`src/rtl/gmii_router_definitions.sv`:
```
// Shared router types: per-port MAC learn record, GMII RX parser states and
// framing constants.
// No ports (package).
package gmii_router_definitions;

  localparam logic [47:0] BROADCAST     = 48'hFFFF_FFFF_FFFF;
  localparam logic [7:0]  PREAMBLE_BYTE = 8'h55;
  localparam logic [7:0]  SFD_BYTE      = 8'hD5;

  // Learn record handed to the per-port clock converter.
  typedef struct packed {
    logic        mac_valid;
    logic [47:0] mac_number_per_port;
  } mac_info_interface;

  typedef enum logic [2:0] {
    IDLE,
    PREAMBLE,
    HEADER,
    PAYLOAD,
    DROP
  } gmii_rx_state_t;

endpackage

```
`src/rtl/gmii_rx_mac_extractor.sv`:
```
// Per-port GMII RX parser: strips preamble/SFD, captures DA and SA, emits an
// early DA pulse for lookup, a learn pulse for well-formed unicast-source
// frames, and a saturating count of rejected frames.
// Ports: clk/rst_n (port RX clock, async active-low reset); gmii_rxd/
// gmii_rx_dv/gmii_rx_er (GMII receive); mac_info (learn pulse + SA);
// dst_valid/dst_mac (DA pulse + DA); drop_count (rejected frames).
module gmii_rx_mac_extractor
  import gmii_router_definitions::*;
#(
  parameter int MIN_FRAME_LEN = 64,
  parameter int MAX_FRAME_LEN = 1522,
  parameter int MAX_PREAMBLE  = 7
) (
  input  logic              clk,
  input  logic              rst_n,
  input  logic [7:0]        gmii_rxd,
  input  logic              gmii_rx_dv,
  input  logic              gmii_rx_er,
  output mac_info_interface mac_info,
  output logic              dst_valid,
  output logic [47:0]       dst_mac,
  output logic [15:0]       drop_count
);

  // Byte counter must hold MAX_FRAME_LEN+1 (its saturation value).
  localparam int BCW = $clog2(MAX_FRAME_LEN + 2);
  localparam int PCW = $clog2(MAX_PREAMBLE + 1);

  localparam logic [BCW-1:0] BC_MIN     = BCW'(MIN_FRAME_LEN);
  localparam logic [BCW-1:0] BC_MAX     = BCW'(MAX_FRAME_LEN);
  localparam logic [BCW-1:0] BC_SAT     = BCW'(MAX_FRAME_LEN + 1);
  localparam logic [BCW-1:0] BC_DA_LAST = BCW'(5);
  localparam logic [BCW-1:0] BC_SA_LAST = BCW'(11);
  localparam logic [PCW-1:0] PCNT_MAX   = PCW'(MAX_PREAMBLE);

  gmii_rx_state_t state_q, state_d;
  logic [PCW-1:0] pcnt_q, pcnt_d;
  logic [BCW-1:0] bc_q, bc_d;
  logic           err_q, err_d;
  logic [47:0]    dst_q, dst_d;
  logic [47:0]    src_q, src_d;       // SA shadow, only published on learn
  logic [47:0]    mac_q, mac_d;
  logic           mac_vld_q, mac_vld_d;
  logic           dst_vld_q, dst_vld_d;
  logic [15:0]    drop_q, drop_d;
  logic           drop_inc;
  logic           er_hit;
  logic           learn_ok;

  // rx_er only counts while rx_dv is high; with rx_dv low it signals
  // carrier extension / false carrier and is not a frame error.
  assign er_hit = gmii_rx_dv & gmii_rx_er;

  // src_q[40] is the I/G bit: group (multicast/broadcast) sources are never learned.
  assign learn_ok = (bc_q >= BC_MIN) && (bc_q <= BC_MAX) && !err_q && !src_q[40];

  always_comb begin
    state_d   = state_q;
    pcnt_d    = pcnt_q;
    bc_d      = bc_q;
    err_d     = err_q;
    dst_d     = dst_q;
    src_d     = src_q;
    mac_d     = mac_q;
    mac_vld_d = 1'b0;
    dst_vld_d = 1'b0;
    drop_inc  = 1'b0;

    case (state_q)
      IDLE: begin
        err_d  = er_hit;
        pcnt_d = '0;
        if (gmii_rx_dv) begin
          if (gmii_rxd == PREAMBLE_BYTE) begin
            state_d = PREAMBLE;
            pcnt_d  = PCW'(1);
          end else if (gmii_rxd == SFD_BYTE) begin
            state_d = HEADER;
            bc_d    = '0;
          end else begin
            state_d = DROP;
          end
        end
      end

      PREAMBLE: begin
        err_d = err_q | er_hit;
        if (!gmii_rx_dv) begin
          state_d  = IDLE;
          drop_inc = 1'b1;
        end else if (gmii_rxd == PREAMBLE_BYTE && pcnt_q < PCNT_MAX) begin
          pcnt_d = pcnt_q + PCW'(1);
        end else if (gmii_rxd == SFD_BYTE) begin
          state_d = HEADER;
          bc_d    = '0;
        end else begin
          state_d = DROP;
        end
      end

      HEADER: begin
        if (!gmii_rx_dv) begin
          state_d  = IDLE;
          drop_inc = 1'b1;
        end else begin
          err_d = err_q | er_hit;
          if (bc_q <= BC_DA_LAST) begin
            dst_d = {dst_q[39:0], gmii_rxd};
          end else begin
            src_d = {src_q[39:0], gmii_rxd};
          end
          dst_vld_d = (bc_q == BC_DA_LAST);
          bc_d      = bc_q + BCW'(1);
          if (bc_q == BC_SA_LAST) begin
            state_d = PAYLOAD;
          end
        end
      end

      PAYLOAD: begin
        if (!gmii_rx_dv) begin
          state_d = IDLE;
          if (learn_ok) begin
            mac_vld_d = 1'b1;
            mac_d     = src_q;
          end else begin
            drop_inc = 1'b1;
          end
        end else begin
          err_d = err_q | er_hit;
          if (bc_q != BC_SAT) begin
            bc_d = bc_q + BCW'(1);
          end
        end
      end

      DROP: begin
        if (!gmii_rx_dv) begin
          state_d  = IDLE;
          drop_inc = 1'b1;
        end
      end

      default: state_d = IDLE;
    endcase

    drop_d = (drop_inc && drop_q != 16'hFFFF) ? drop_q + 16'd1 : drop_q;
  end

  always_ff @(posedge clk or negedge rst_n) begin
    if (!rst_n) begin
      state_q   <= IDLE;
      pcnt_q    <= '0;
      bc_q      <= '0;
      err_q     <= 1'b0;
      dst_q     <= '0;
      src_q     <= '0;
      mac_q     <= '0;
      mac_vld_q <= 1'b0;
      dst_vld_q <= 1'b0;
      drop_q    <= '0;
    end else begin
      state_q   <= state_d;
      pcnt_q    <= pcnt_d;
      bc_q      <= bc_d;
      err_q     <= err_d;
      dst_q     <= dst_d;
      src_q     <= src_d;
      mac_q     <= mac_d;
      mac_vld_q <= mac_vld_d;
      dst_vld_q <= dst_vld_d;
      drop_q    <= drop_d;
    end
  end

  assign mac_info.mac_valid           = mac_vld_q;
  assign mac_info.mac_number_per_port = mac_q;
  assign dst_valid                    = dst_vld_q;
  assign dst_mac                      = dst_q;
  assign drop_count                   = drop_q;

endmodule

```
`config.mk`:
```
export PLATFORM = asap7
export DESIGN_NAME = gmii_rx_mac_extractor
export DESIGN_NICKNAME = d
export VERILOG_FILES = /design/src/rtl/gmii_router_definitions.sv /design/src/rtl/gmii_rx_mac_extractor.sv
export SDC_FILE = /design/constraint.sdc
export NUM_CORES = 1
export LEC_CHECK = 0
export ABC_AREA = 1
export ABC_CLOCK_PERIOD_IN_PS = 400
export BUFFER_PORTS_ARGS = -buffer_cell BUFx2_ASAP7_75t_R
export CORE_UTILIZATION = 30
export CORNER = TC
export DETAILED_ROUTE_END_ITERATION = 8
export PLACE_DENSITY = 0.53
export SYNTH_ARGS = -nofsm -noshare
export SYNTH_HDL_FRONTEND = slang
export SYNTH_SLANG_ARGS = --single-unit
```
`constraint.sdc`:
```
# times in ps, capacitances in fF
create_clock -name clk -period 400 [get_ports clk]
set_clock_uncertainty 15 [all_clocks]
set_input_delay 60 -clock clk [delete_from_list [all_inputs] [get_ports clk]]
set_output_delay 60 -clock clk [all_outputs]
set_load 2 [all_outputs]
```
==> qor.txt, run 1 <==
outcome: complete, no violations
Sw Ratio: 39.3%
H-tree depth: 4
cts bufs inserted: 17
#FFs+latches synth: 180
post-synthesis sequential area ratio: 53.1%
WL M4: 183 um
Cell Int Power: 1.01 mW
CP required: 455 ps
vias in the first global route: 7504
worst-path fanout max: 49
Setup crit end kind: flip-flop
core area: 423 sq um
DRC: 0
final wirelength: 2560 um
via count: 8277
Post-Syn Instances: 894
crit path DAT: 424 ps
GRT overflow: 0
WL/cell: 1.87 um
P_leak: 115 nW
Filler Cell Count: 2172
Final ANT Viol Nets: 0
R2R setup slack: 31 ps
hpwl dp: 1850 um
Min-Delay Endpoint: dst_mac[1]$_DFFE_PN0P_
CP Class: flip-flop to flip-flop
starting density of the core: 30.4%
Sum Neg Setup Slack: 0 ps
Fin. Hold Viols: 0
sw power: 0.655 mW
die height: 22.7 um
Max Slew Vio Count: 0
DRT M2 WL: 1050 um
number of I/O port buffers: 125
Peak VDD IR: 3.74 mV
post-synth top area share: 53.1%
number of max-cap violations: 0
worst hold path type: input pin to flip-flop
DR iter-0 viols: 195
Reg-to-Reg Start: state_q[2]$_DFFE_PN0P_
Reg-to-Reg End: dst_mac[45]$_DFFE_PN0P_
Min Clock Period, post-route: 369 ps
final worst setup slack: 30.5 ps
Fmax achieved: 2.71 GHz
CTS tree: built
hold_sp: gmii_rxd[1]
Worst-path clk slew: 17 ps
Pre-antenna DRT Iters: 4
Place WS: 37.8 ps
worst-case clock buffer depth: 2
RSZ-0062 raised after global routing: no
Reg power frac: 35.8%
synthesized area per cell: 0.144 sq um
worst slew pin tran: 185 ps
crit path max-delay cell type: DFFASRHQNx1
Top FF cell, synth: DFFASRHQNx1
cell taking the most area after synthesis: DFFASRHQNx1
Area Growth Syn to Fin: 21.0%
Rows: 76
synth unique cells: 30
fin nets: 1219
# diodes: 0
die width: 22.7 um
total of cells resized after clock tree synthesis: 0
Hold Path Stages: 4
final-report setup violation count: 0
largest net degree at the start of global routing: 72
CP peak stage delay: 76 ps
RD Place Congestion: 0.528
Worst slew margin: 42.1%
Syn. warnings: 1
worst-path cell chain: INVx3, NOR2x2, AND3x1, INVx2, OR3x1, BUFx6f, NOR2x1, AO21x1
M3 Routed Length: 1240 um
Root Driver: BUFx4
ratio of cells with drive above 1 in the final layout: 22.7%
CTS sink count: 180
global-route usage over all layers: 6.31%
R2R cell count: 8
most frequent cells in the layout: DFFASRHQNx1, TIEHIx1, INVx1
combinational power share: 36.9%
Top Ports: 126
vias per inst: 6.04
share of synthesized registers carrying an async set or reset: 100%
final worst path period share: 92.4%
Cell Area, Synth: 128 sq um
Die ar.: 515 sq um
startpoint class of the critical path: flip-flop
top cells by area, synth: DFFASRHQNx1, NOR2x1, AO21x1, INVx1, NAND2x1
Clock power frac: 27.3%
first-pass GRT wire length: 4030 um
worst-skew pair later-pin latency: 91 ps
Power Density: 10700 mW/mm^2
==> layer usage <==
layer / vias to the layer above / GRT usage (%) / part of all wire [%]
M3: 324 / 12.1 / 48
M2: 4677 / 14.5 / 41
M5: 0 / 1.78 / 3.2
M6: 0 / 0 / 0
M4: 95 / 2.79 / 7.2
M1: 3181 / - / -
M7: - / 0 / 0
==> what timing repair did <==
item,in CTS,in global routing
hold buffers,9,1
setup buffers,0,0
hold endpoints to repair,44,1
==> registers in the layout, summed over array words and instances (netlist names) <==
signal / flops
src_q: 48
dst_valid: 1
mac_vld_q: 1
mac_q: 48
err_q: 1
state_q: 3
dst_mac: 48
bc_q: 11
pcnt_q: 3
drop_count: 16
==> through the flow <==
step                instance area, sq um  util (%)  hold WS (ps)  std cells  power [mW]
CTS                                  155      36.7         0.134       1370        1.69
finish                               156      36.7          6.74       1371        1.67
global placement                     149      35.2          42.0       1330        1.22
global route                         156      36.7         0.207       1371        1.74
floorplan                            136         -          23.8       1073        1.09
detailed placement                   149      35.2          42.5       1330        1.22
==> logic make-up after synthesis <==
group / after synthesis / share of synthesized area (%)
buffers and inverters: 213 / 8.51
AO/OA/AOI/OAI: 214 / 16.1
other: 1 / 0.0340
AND/OR/NAND/NOR: 268 / 20.0
flip-flops: 180 / 53.1
XOR/XNOR: 18 / 2.25
==> synth_stat cells (2+ instances only) <==
cell type / number
AND2x2: 12
AND3x1: 9
AND4x1: 2
AO21x1: 132
AOI21x1: 20
BUFx2: 34
BUFx3: 2
BUFx6f: 2
DFFASRHQNx1: 180
INVx1: 167
INVx2: 6
NAND2x1: 51
NAND2x2: 3
NAND3x1: 8
NOR2x1: 147
NOR2x2: 20
NOR3x1: 3
OA21x2: 30
OAI21x1: 30
OR3x1: 8
OR4x1: 2
XOR2x2: 18
==> power groups by stage <==
stage               Sequential, mW  Clock [mW]  Combinational [mW]
floorplan                    0.595           0               0.493
global placement             0.607           0               0.615
detailed placement           0.607           0               0.618
CTS                          0.597       0.466               0.623
global route                 0.603       0.483               0.654
finish                       0.596       0.455               0.615
==> area by class of cell <==
| type | count | area, sq um | area share (%) |
|---|---|---|---|
| inverter | 174 | 7.73 | 4.97 |
| sequential | 180 | 68.2 | 43.9 |
| timing repair buffer | 154 | 12.2 | 7.87 |
| tie | 180 | 7.87 | 5.06 |
| clock inverter | 7 | 1.09 | 0.703 |
| multi-input combinational | 500 | 49.3 | 31.7 |
| clock buffer | 24 | 4.64 | 2.98 |
| tap | 152 | 4.43 | 2.85 |
==> critical path: cells and delay by family (launching register included) <==
kind | cells | cell delay (ps)
and+or+nand+nor | 4 | 140
buffers and inverters | 3 | 88
DFF | 1 | 75
AOI/OAI and AO/OA | 1 | 19
==> worst max path at each step <==
| stage | startpoint | endpoint | slack [ps] | cells past startpoint |
|---|---|---|---|---|
| final | state_q[2]$_DFFE_PN0P_ | dst_mac[45]$_DFFE_PN0P_ | 31 | 8 |
| after global routing | state_q[2]$_DFFE_PN0P_ | dst_mac[45]$_DFFE_PN0P_ | 16 | 8 |
| after CTS | state_q[2]$_DFFE_PN0P_ | dst_mac[45]$_DFFE_PN0P_ | 33 | 8 |
| after detailed placement | state_q[2]$_DFFE_PN0P_ | dst_mac[36]$_DFFE_PN0P_ | 38 | 8 |
| after global placement | state_q[2]$_DFFE_PN0P_ | dst_mac[44]$_DFFE_PN0P_ | 44 | 8 |
| after floorplan | state_q[2]$_DFFE_PN0P_ | drop_count[9]$_DFFE_PN0P_ | 67 | 10 |
Power figures use the tool's default switching activity.
==> run 2, diff against run 1 <==
Settings changed: ABC_CLOCK_PERIOD_IN_PS 400 to 370.
Clock period 400 ps to 370 ps, I/O delays scaled along.
==> run 2 against run 1 <==
Register-to-register slack got worse by 10 ps. Worst hold slack improved by 2.3 ps. Die area did not move. Critical endpoint is now mac_q[16]$_DFFE_PN0P_.
==> qor.txt, run 2 (synthesis gave the netlist of run 1 again) <==
most frequent cells in the layout: DFFASRHQNx1, TIEHIx1, INVx1
Hold-fix buffers, CTS: 14 (+5)
P_leak: 116 nW (+0.86%)
crit path max-delay cell type: DFFASRHQNx1
core area: 423 sq um (unchanged)
DRC: 0 (unchanged)
GRT overflow: 0 (unchanged)
starting density of the core: 30.4% (unchanged)
number of max-cap violations: 0 (unchanged)
final-report setup violation count: 0 (unchanged)
CP Class: flip-flop to flip-flop
die width: 22.7 um (unchanged)
cts bufs inserted: 17 (unchanged)
vias in the first global route: 7534 (+0.40%)
Root Driver: BUFx4
via count: 8309 (+0.39%)
Die ar.: 515 sq um (unchanged)
number of I/O port buffers: 125 (unchanged)
Sum Neg Setup Slack: 0 ps (unchanged)
Worst-path clk slew: 17 ps (about the same)
worst-path fanout max: 82 (+67%)
postcts setup bufs: 0 (unchanged)
Rows: 76 (unchanged)
RD Place Congestion: 0.537 (+1.6%)
worst-path cell chain: INVx1, NAND3x1, OAI21x1, AOI21x1, NAND2x1, BUFx10, NOR2x1, AO21x1
Setup crit end kind: flip-flop
CP peak stage delay: 65 ps (-11 ps)
largest net degree at the start of global routing: 83 (+15%)
Peak VDD IR: 3.40 mV (-9.1%)
Fin. Hold Viols: 0 (unchanged)
die height: 22.7 um (unchanged)
CTS tree: built
Final ANT Viol Nets: 0 (unchanged)
CTS sink count: 180 (unchanged)
crit path DAT: 401 ps (-23 ps)
Design Power: 1.81 mW (+8.9%)
worst hold path type: input pin to flip-flop
Pre-antenna DRT Iters: 3 (-1)
Power Density: 11600 mW/mm^2 (+8.6%)
area of the multi-input gates: 49.3 sq um (unchanged)
final wirelength: 2570 um (+0.43%)
Worst slew margin: 45.3% (+3.2 points)
hpwl dp: 1860 um (+0.79%)
Filler Cell Count: 2172 (unchanged)
worst slew pin tran: 175 ps (-10.3 ps)
fin nets: 1229 (+0.82%)
worst-case clock buffer depth: 2 (unchanged)
DR iter-0 viols: 204 (+4.6%)
first-pass GRT wire length: 4020 um (-0.12%)
Highest Signal Layer: M5
vias per inst: 6.01 (-0.41%)
ratio of cells with drive above 1 in the final layout: 23.4% (+0.69 points)
# diodes: 0 (unchanged)
Min Clock Period, post-route: 349 ps (-20.0 ps)
final worst setup slack: 20.5 ps (-10.0 ps)
Area Growth Syn to Fin: 21.4%
M3 Routed Length: 1250 um (+0.48%)
Max Slew Vio Count: 0 (unchanged)
Fmax achieved: 2.86 GHz (+5.7%)
startpoint class of the critical path: flip-flop
final worst path period share: 94.5% (+2.1 points)
H-tree depth: 4 (unchanged)
CP required: 422 ps (-33 ps)
Top Ports: 126 (unchanged)
outcome: complete, no violations
Place WS: 38.6 ps (+0.795 ps)
DRT M2 WL: 1070 um (+1.5%)
worst-skew pair later-pin latency: 88 ps (-3 ps)
WL M4: 173 um (-5.5%)
WL/cell: 1.86 um (-0.37%)
global-route usage over all layers: 6.24% (-0.071 points)
Seq. cell area: 68.2 sq um (unchanged)
RSZ-0062 raised after global routing: no
-- run 2: cell type report --
| type | instances | area share [%] |
|---|---|---|
| tie | 180 | 5.05 |
| multi-input combinational | 500 | 31.6 |
| clock inverter | 7 | 0.439 |
| tap | 152 | 2.84 |
| clock buffer | 25 | 3.08 |
| inverter | 174 | 4.95 |
| sequential | 180 | 43.7 |
| timing repair buffer | 164 | 8.32 |
-- run 2: final timing paths --
| check | start | to | slack (ps) | cells past startpoint |
|---|---|---|---|---|
| worst max-delay path | bc_q[6]$_DFFE_PN0P_ | mac_q[16]$_DFFE_PN0P_ | 21 | 8 |
| worst min-delay path | gmii_rxd[0] | dst_mac[0]$_DFFE_PN0P_ | 9 | 4 |
| worst max register to register | bc_q[6]$_DFFE_PN0P_ | mac_q[16]$_DFFE_PN0P_ | 21 | 8 |
| worst min register to register | pcnt_q[2]$_DFFE_PN0P_ | pcnt_q[2]$_DFFE_PN0P_ | 41 | 1 |
| max in group asynchronous | rst_n | mac_q[41]$_DFFE_PN0P_ | 262 | 4 |
| min in group asynchronous | rst_n | dst_mac[24]$_DFFE_PN0P_ | 10 | 4 |
-- run 2: where the power goes --
group / internal [mW] / switching [mW] / leakage (nW)
Clock: 0.276 / 0.223 / 7.96
Sequential: 0.555 / 0.0848 / 28.5
Combinational: 0.275 / 0.400 / 79.5
Total: 1.11 / 0.708 / 116
-- run 2: stage by stage --
stage / hold WS, ps / utilization (%) / instance area (sq um) / instances
after CTS: 1.84 / 36.8 / 156 / 1381
after detailed placement: 42.4 / 35.3 / 149 / 1335
after global placement: 42.6 / 35.3 / 149 / 1335
final: 9.03 / 36.9 / 156 / 1382
after global routing: 1.38 / 36.9 / 156 / 1382
after floorplan: 19.3 / - / 136 / 1073
-- run 2: routing by layer --
layer  vias to the layer above  track usage (%)
M7                           -                0
M6                           0                0
M5                           0             1.78
M4                          89             2.29
M3                         301             12.2
M2                        4717             14.4
M1                        3202                -
-- run 2: critical path: cells and delay by family (launching register included) --
kind | cells | cell delay, ps
DFF | 1 | 65
and+or+nand+nor | 3 | 74
AOI/OAI and AO/OA | 3 | 56
buffers and inverters | 2 | 66
==> run 3, diff against run 2 <==
Settings changed: ABC_CLOCK_PERIOD_IN_PS 370 to 350.
Clock period 370 ps to 350 ps, I/O delays scaled along.
==> run 3 against run 2 <==
Setup slack gained 3.9 ps. Worst hold slack got worse by 3.3 ps. Via count hardly changed. First-iteration DRC count decreased by 7.4%. Sequential power increased by 4.8%. Cell area rose by 1.2%. Sequential cell count unchanged. Count of clock-buffer cells in the layout unchanged. Power rose by 6.4%.
==> qor.txt, run 3 (synthesis gave the netlist of run 1 again) <==
outcome: complete, no violations
most frequent cells in the layout: DFFASRHQNx1, TIEHIx1, INVx1
Fmax achieved: 3.07 GHz (+7.4%)
die height: 22.7 um (unchanged)
largest net degree at the start of global routing: 67 (-19%)
crit path DAT: 378 ps (-24 ps)
worst-case clock buffer depth: 2 (unchanged)
DR iter-0 viols: 189 (-7.4%)
WL/cell: 1.84 um (-0.99%)
final wirelength: 2570 um (+0.16%)
P_leak: 120 nW (+3.3%)
CTS sink count: 180 (unchanged)
hold_sp: gmii_rxd[3]
core area: 423 sq um (unchanged)
GRT busiest layer: M2
final-report setup violation count: 0 (unchanged)
Area Growth Syn to Fin: 22.8%
fin nets: 1245 (+1.3%)
Crit path max-delay family: simple AND/OR/NAND/NOR gates
Peak VDD IR: 4.54 mV (+34%)
Min-Delay Endpoint: src_q[3]$_DFFE_PN0P_
R2R setup slack: 24 ps (+4 ps)
Setup crit end kind: flip-flop
postcts setup bufs: 0 (unchanged)
Top Ports: 126 (unchanged)
number of max-cap violations: 0 (unchanged)
Hold Path Stages: 5 (+1)
Rows: 76 (unchanged)
CP required: 402 ps (-20 ps)
Power Density: 12200 mW/mm^2 (+5.2%)
RD Place Congestion: 0.536 (about the same)
Fin. Hold Viols: 0 (unchanged)
first-pass GRT wire length: 4050 um (+0.72%)
worst-skew pair later-pin latency: 90 ps (+2 ps)
M4 GRT Util: 2.19% (-0.099 points)
GRT overflow: 0 (unchanged)
M3 Usage GRT: 12.5% (+0.27 points)
global-route usage over all layers: 6.29% (+0.053 points)
most frequent CP cell: OAI21x1
ratio of cells with drive above 1 in the final layout: 24.5% (+1.1 points)
Reg-to-Reg Start: state_q[1]$_DFFE_PN0P_
Design Power: 1.93 mW (+6.4%)
Final ANT Viol Nets: 0 (unchanged)
DRC: 0 (unchanged)
Worst slew margin: 49.0% (+3.7 points)
worst slew pin tran: 163 ps (-11.9 ps)
worst-path fanout max: 15 (-82%)
Root Driver: BUFx4
startpoint class of the critical path: flip-flop
vias per inst: 5.94 (-1.1%)
Worst-path clk slew: 18 ps (+2 ps)
CP Class: flip-flop to flip-flop
Max Slew Vio Count: 0 (unchanged)
R2R cell count: 8 (unchanged)
Sum Neg Setup Slack: 0 ps (unchanged)
number of I/O port buffers: 125 (unchanged)
Min Clock Period, post-route: 326 ps (-23.9 ps)
hpwl dp: 1900 um (+2.4%)
# diodes: 0 (unchanged)
final worst path period share: 93.0% (-1.4 points)
Reg-to-Reg End: drop_count[14]$_DFFE_PN0P_
H-tree depth: 4 (unchanged)
vias in the first global route: 7716 (+2.4%)
via count: 8310 (+0.012%)
RSZ-0062 raised after global routing: no
starting density of the core: 30.4% (unchanged)
crit path max-delay cell type: DFFASRHQNx1
GR Util M2: 14.4% (+0.052 points)
worst-path cell chain: AND3x2, AO21x1, OAI21x1, OAI21x1, BUFx3, AND2x2, NAND2x1, NAND2x2
CP peak stage delay: 81 ps (+16 ps)
WP buf/inv: 1 (-1)
cts bufs inserted: 17 (unchanged)
worst hold path type: input pin to flip-flop
Pre-antenna DRT Iters: 4 (+1)
CTS tree: built
die width: 22.7 um (unchanged)
Die ar.: 515 sq um (unchanged)
-- run 3: cell count changes in the layout (fill, tap and decap cells not counted), sizes merged --
cell	change
BUF	+16
-- run 3: metal layers --
metal,share of wire (%),wire length (um)
M7,0,0
M6,0,0
M5,3.3,86
M4,6.2,159
M3,49,1250
M2,42,1080
-- run 3: how the worst max path moves through the flow --
stage | depth (start not counted) | from | endpoint
5_1_grt | 8 | state_q[2]$_DFFE_PN0P_ | dst_mac[25]$_DFFE_PN0P_
4_1_cts | 8 | state_q[2]$_DFFE_PN0P_ | dst_mac[9]$_DFFE_PN0P_
3_3_place_gp | 8 | state_q[2]$_DFFE_PN0P_ | dst_mac[16]$_DFFE_PN0P_
2_1_floorplan | 10 | state_q[2]$_DFFE_PN0P_ | drop_count[9]$_DFFE_PN0P_
3_5_place_dp | 8 | state_q[2]$_DFFE_PN0P_ | dst_mac[9]$_DFFE_PN0P_
6_report | 8 | state_q[1]$_DFFE_PN0P_ | drop_count[14]$_DFFE_PN0P_
-- run 3: area by class of cell --
class	count	area, sq um
clock buffer	25	4.78
clock inverter	7	0.700
fill	2138	265
inverter	174	7.73
multi-input combinational	500	49.3
sequential	180	68.2
tap	152	4.43
tie	180	7.87
timing repair buffer	180	14.8
-- run 3: worst min-delay path, stage by stage --
cell    delay, ps
BUFx2          15
INVx1           8
BUFx3          19
NOR2x1         10
AO21x1         18
-- run 3: what timing repair did --
action                                  in CTS  in global routing
hold buffers                                14                  1
endpoints found under the setup margin       0                 14
endpoints found under the hold margin       78                  5
-- run 3: through the flow --
stage / worst slack (ps) / area (sq um) / hold WS [ps] / cells / utilization, %
3_5_place_dp: 21.1 / 151 / 43.0 / 1351 / 35.7
4_1_cts: 14.8 / 158 / 0.835 / 1397 / 37.3
2_1_floorplan: 17.3 / 136 / 16.3 / 1073 / -
6_report: 24.5 / 158 / 5.75 / 1398 / 37.3
5_1_grt: 10.7 / 158 / 0.389 / 1398 / 37.3
3_3_place_gp: 23.2 / 151 / 42.5 / 1351 / 35.7
-- run 3: where the power goes --
part	total (mW)	switching [mW]	internal, mW
clock	0.526	0.236	0.290
combinational	0.733	0.431	0.303
sequential	0.671	0.0847	0.586
total	1.93	0.751	1.18
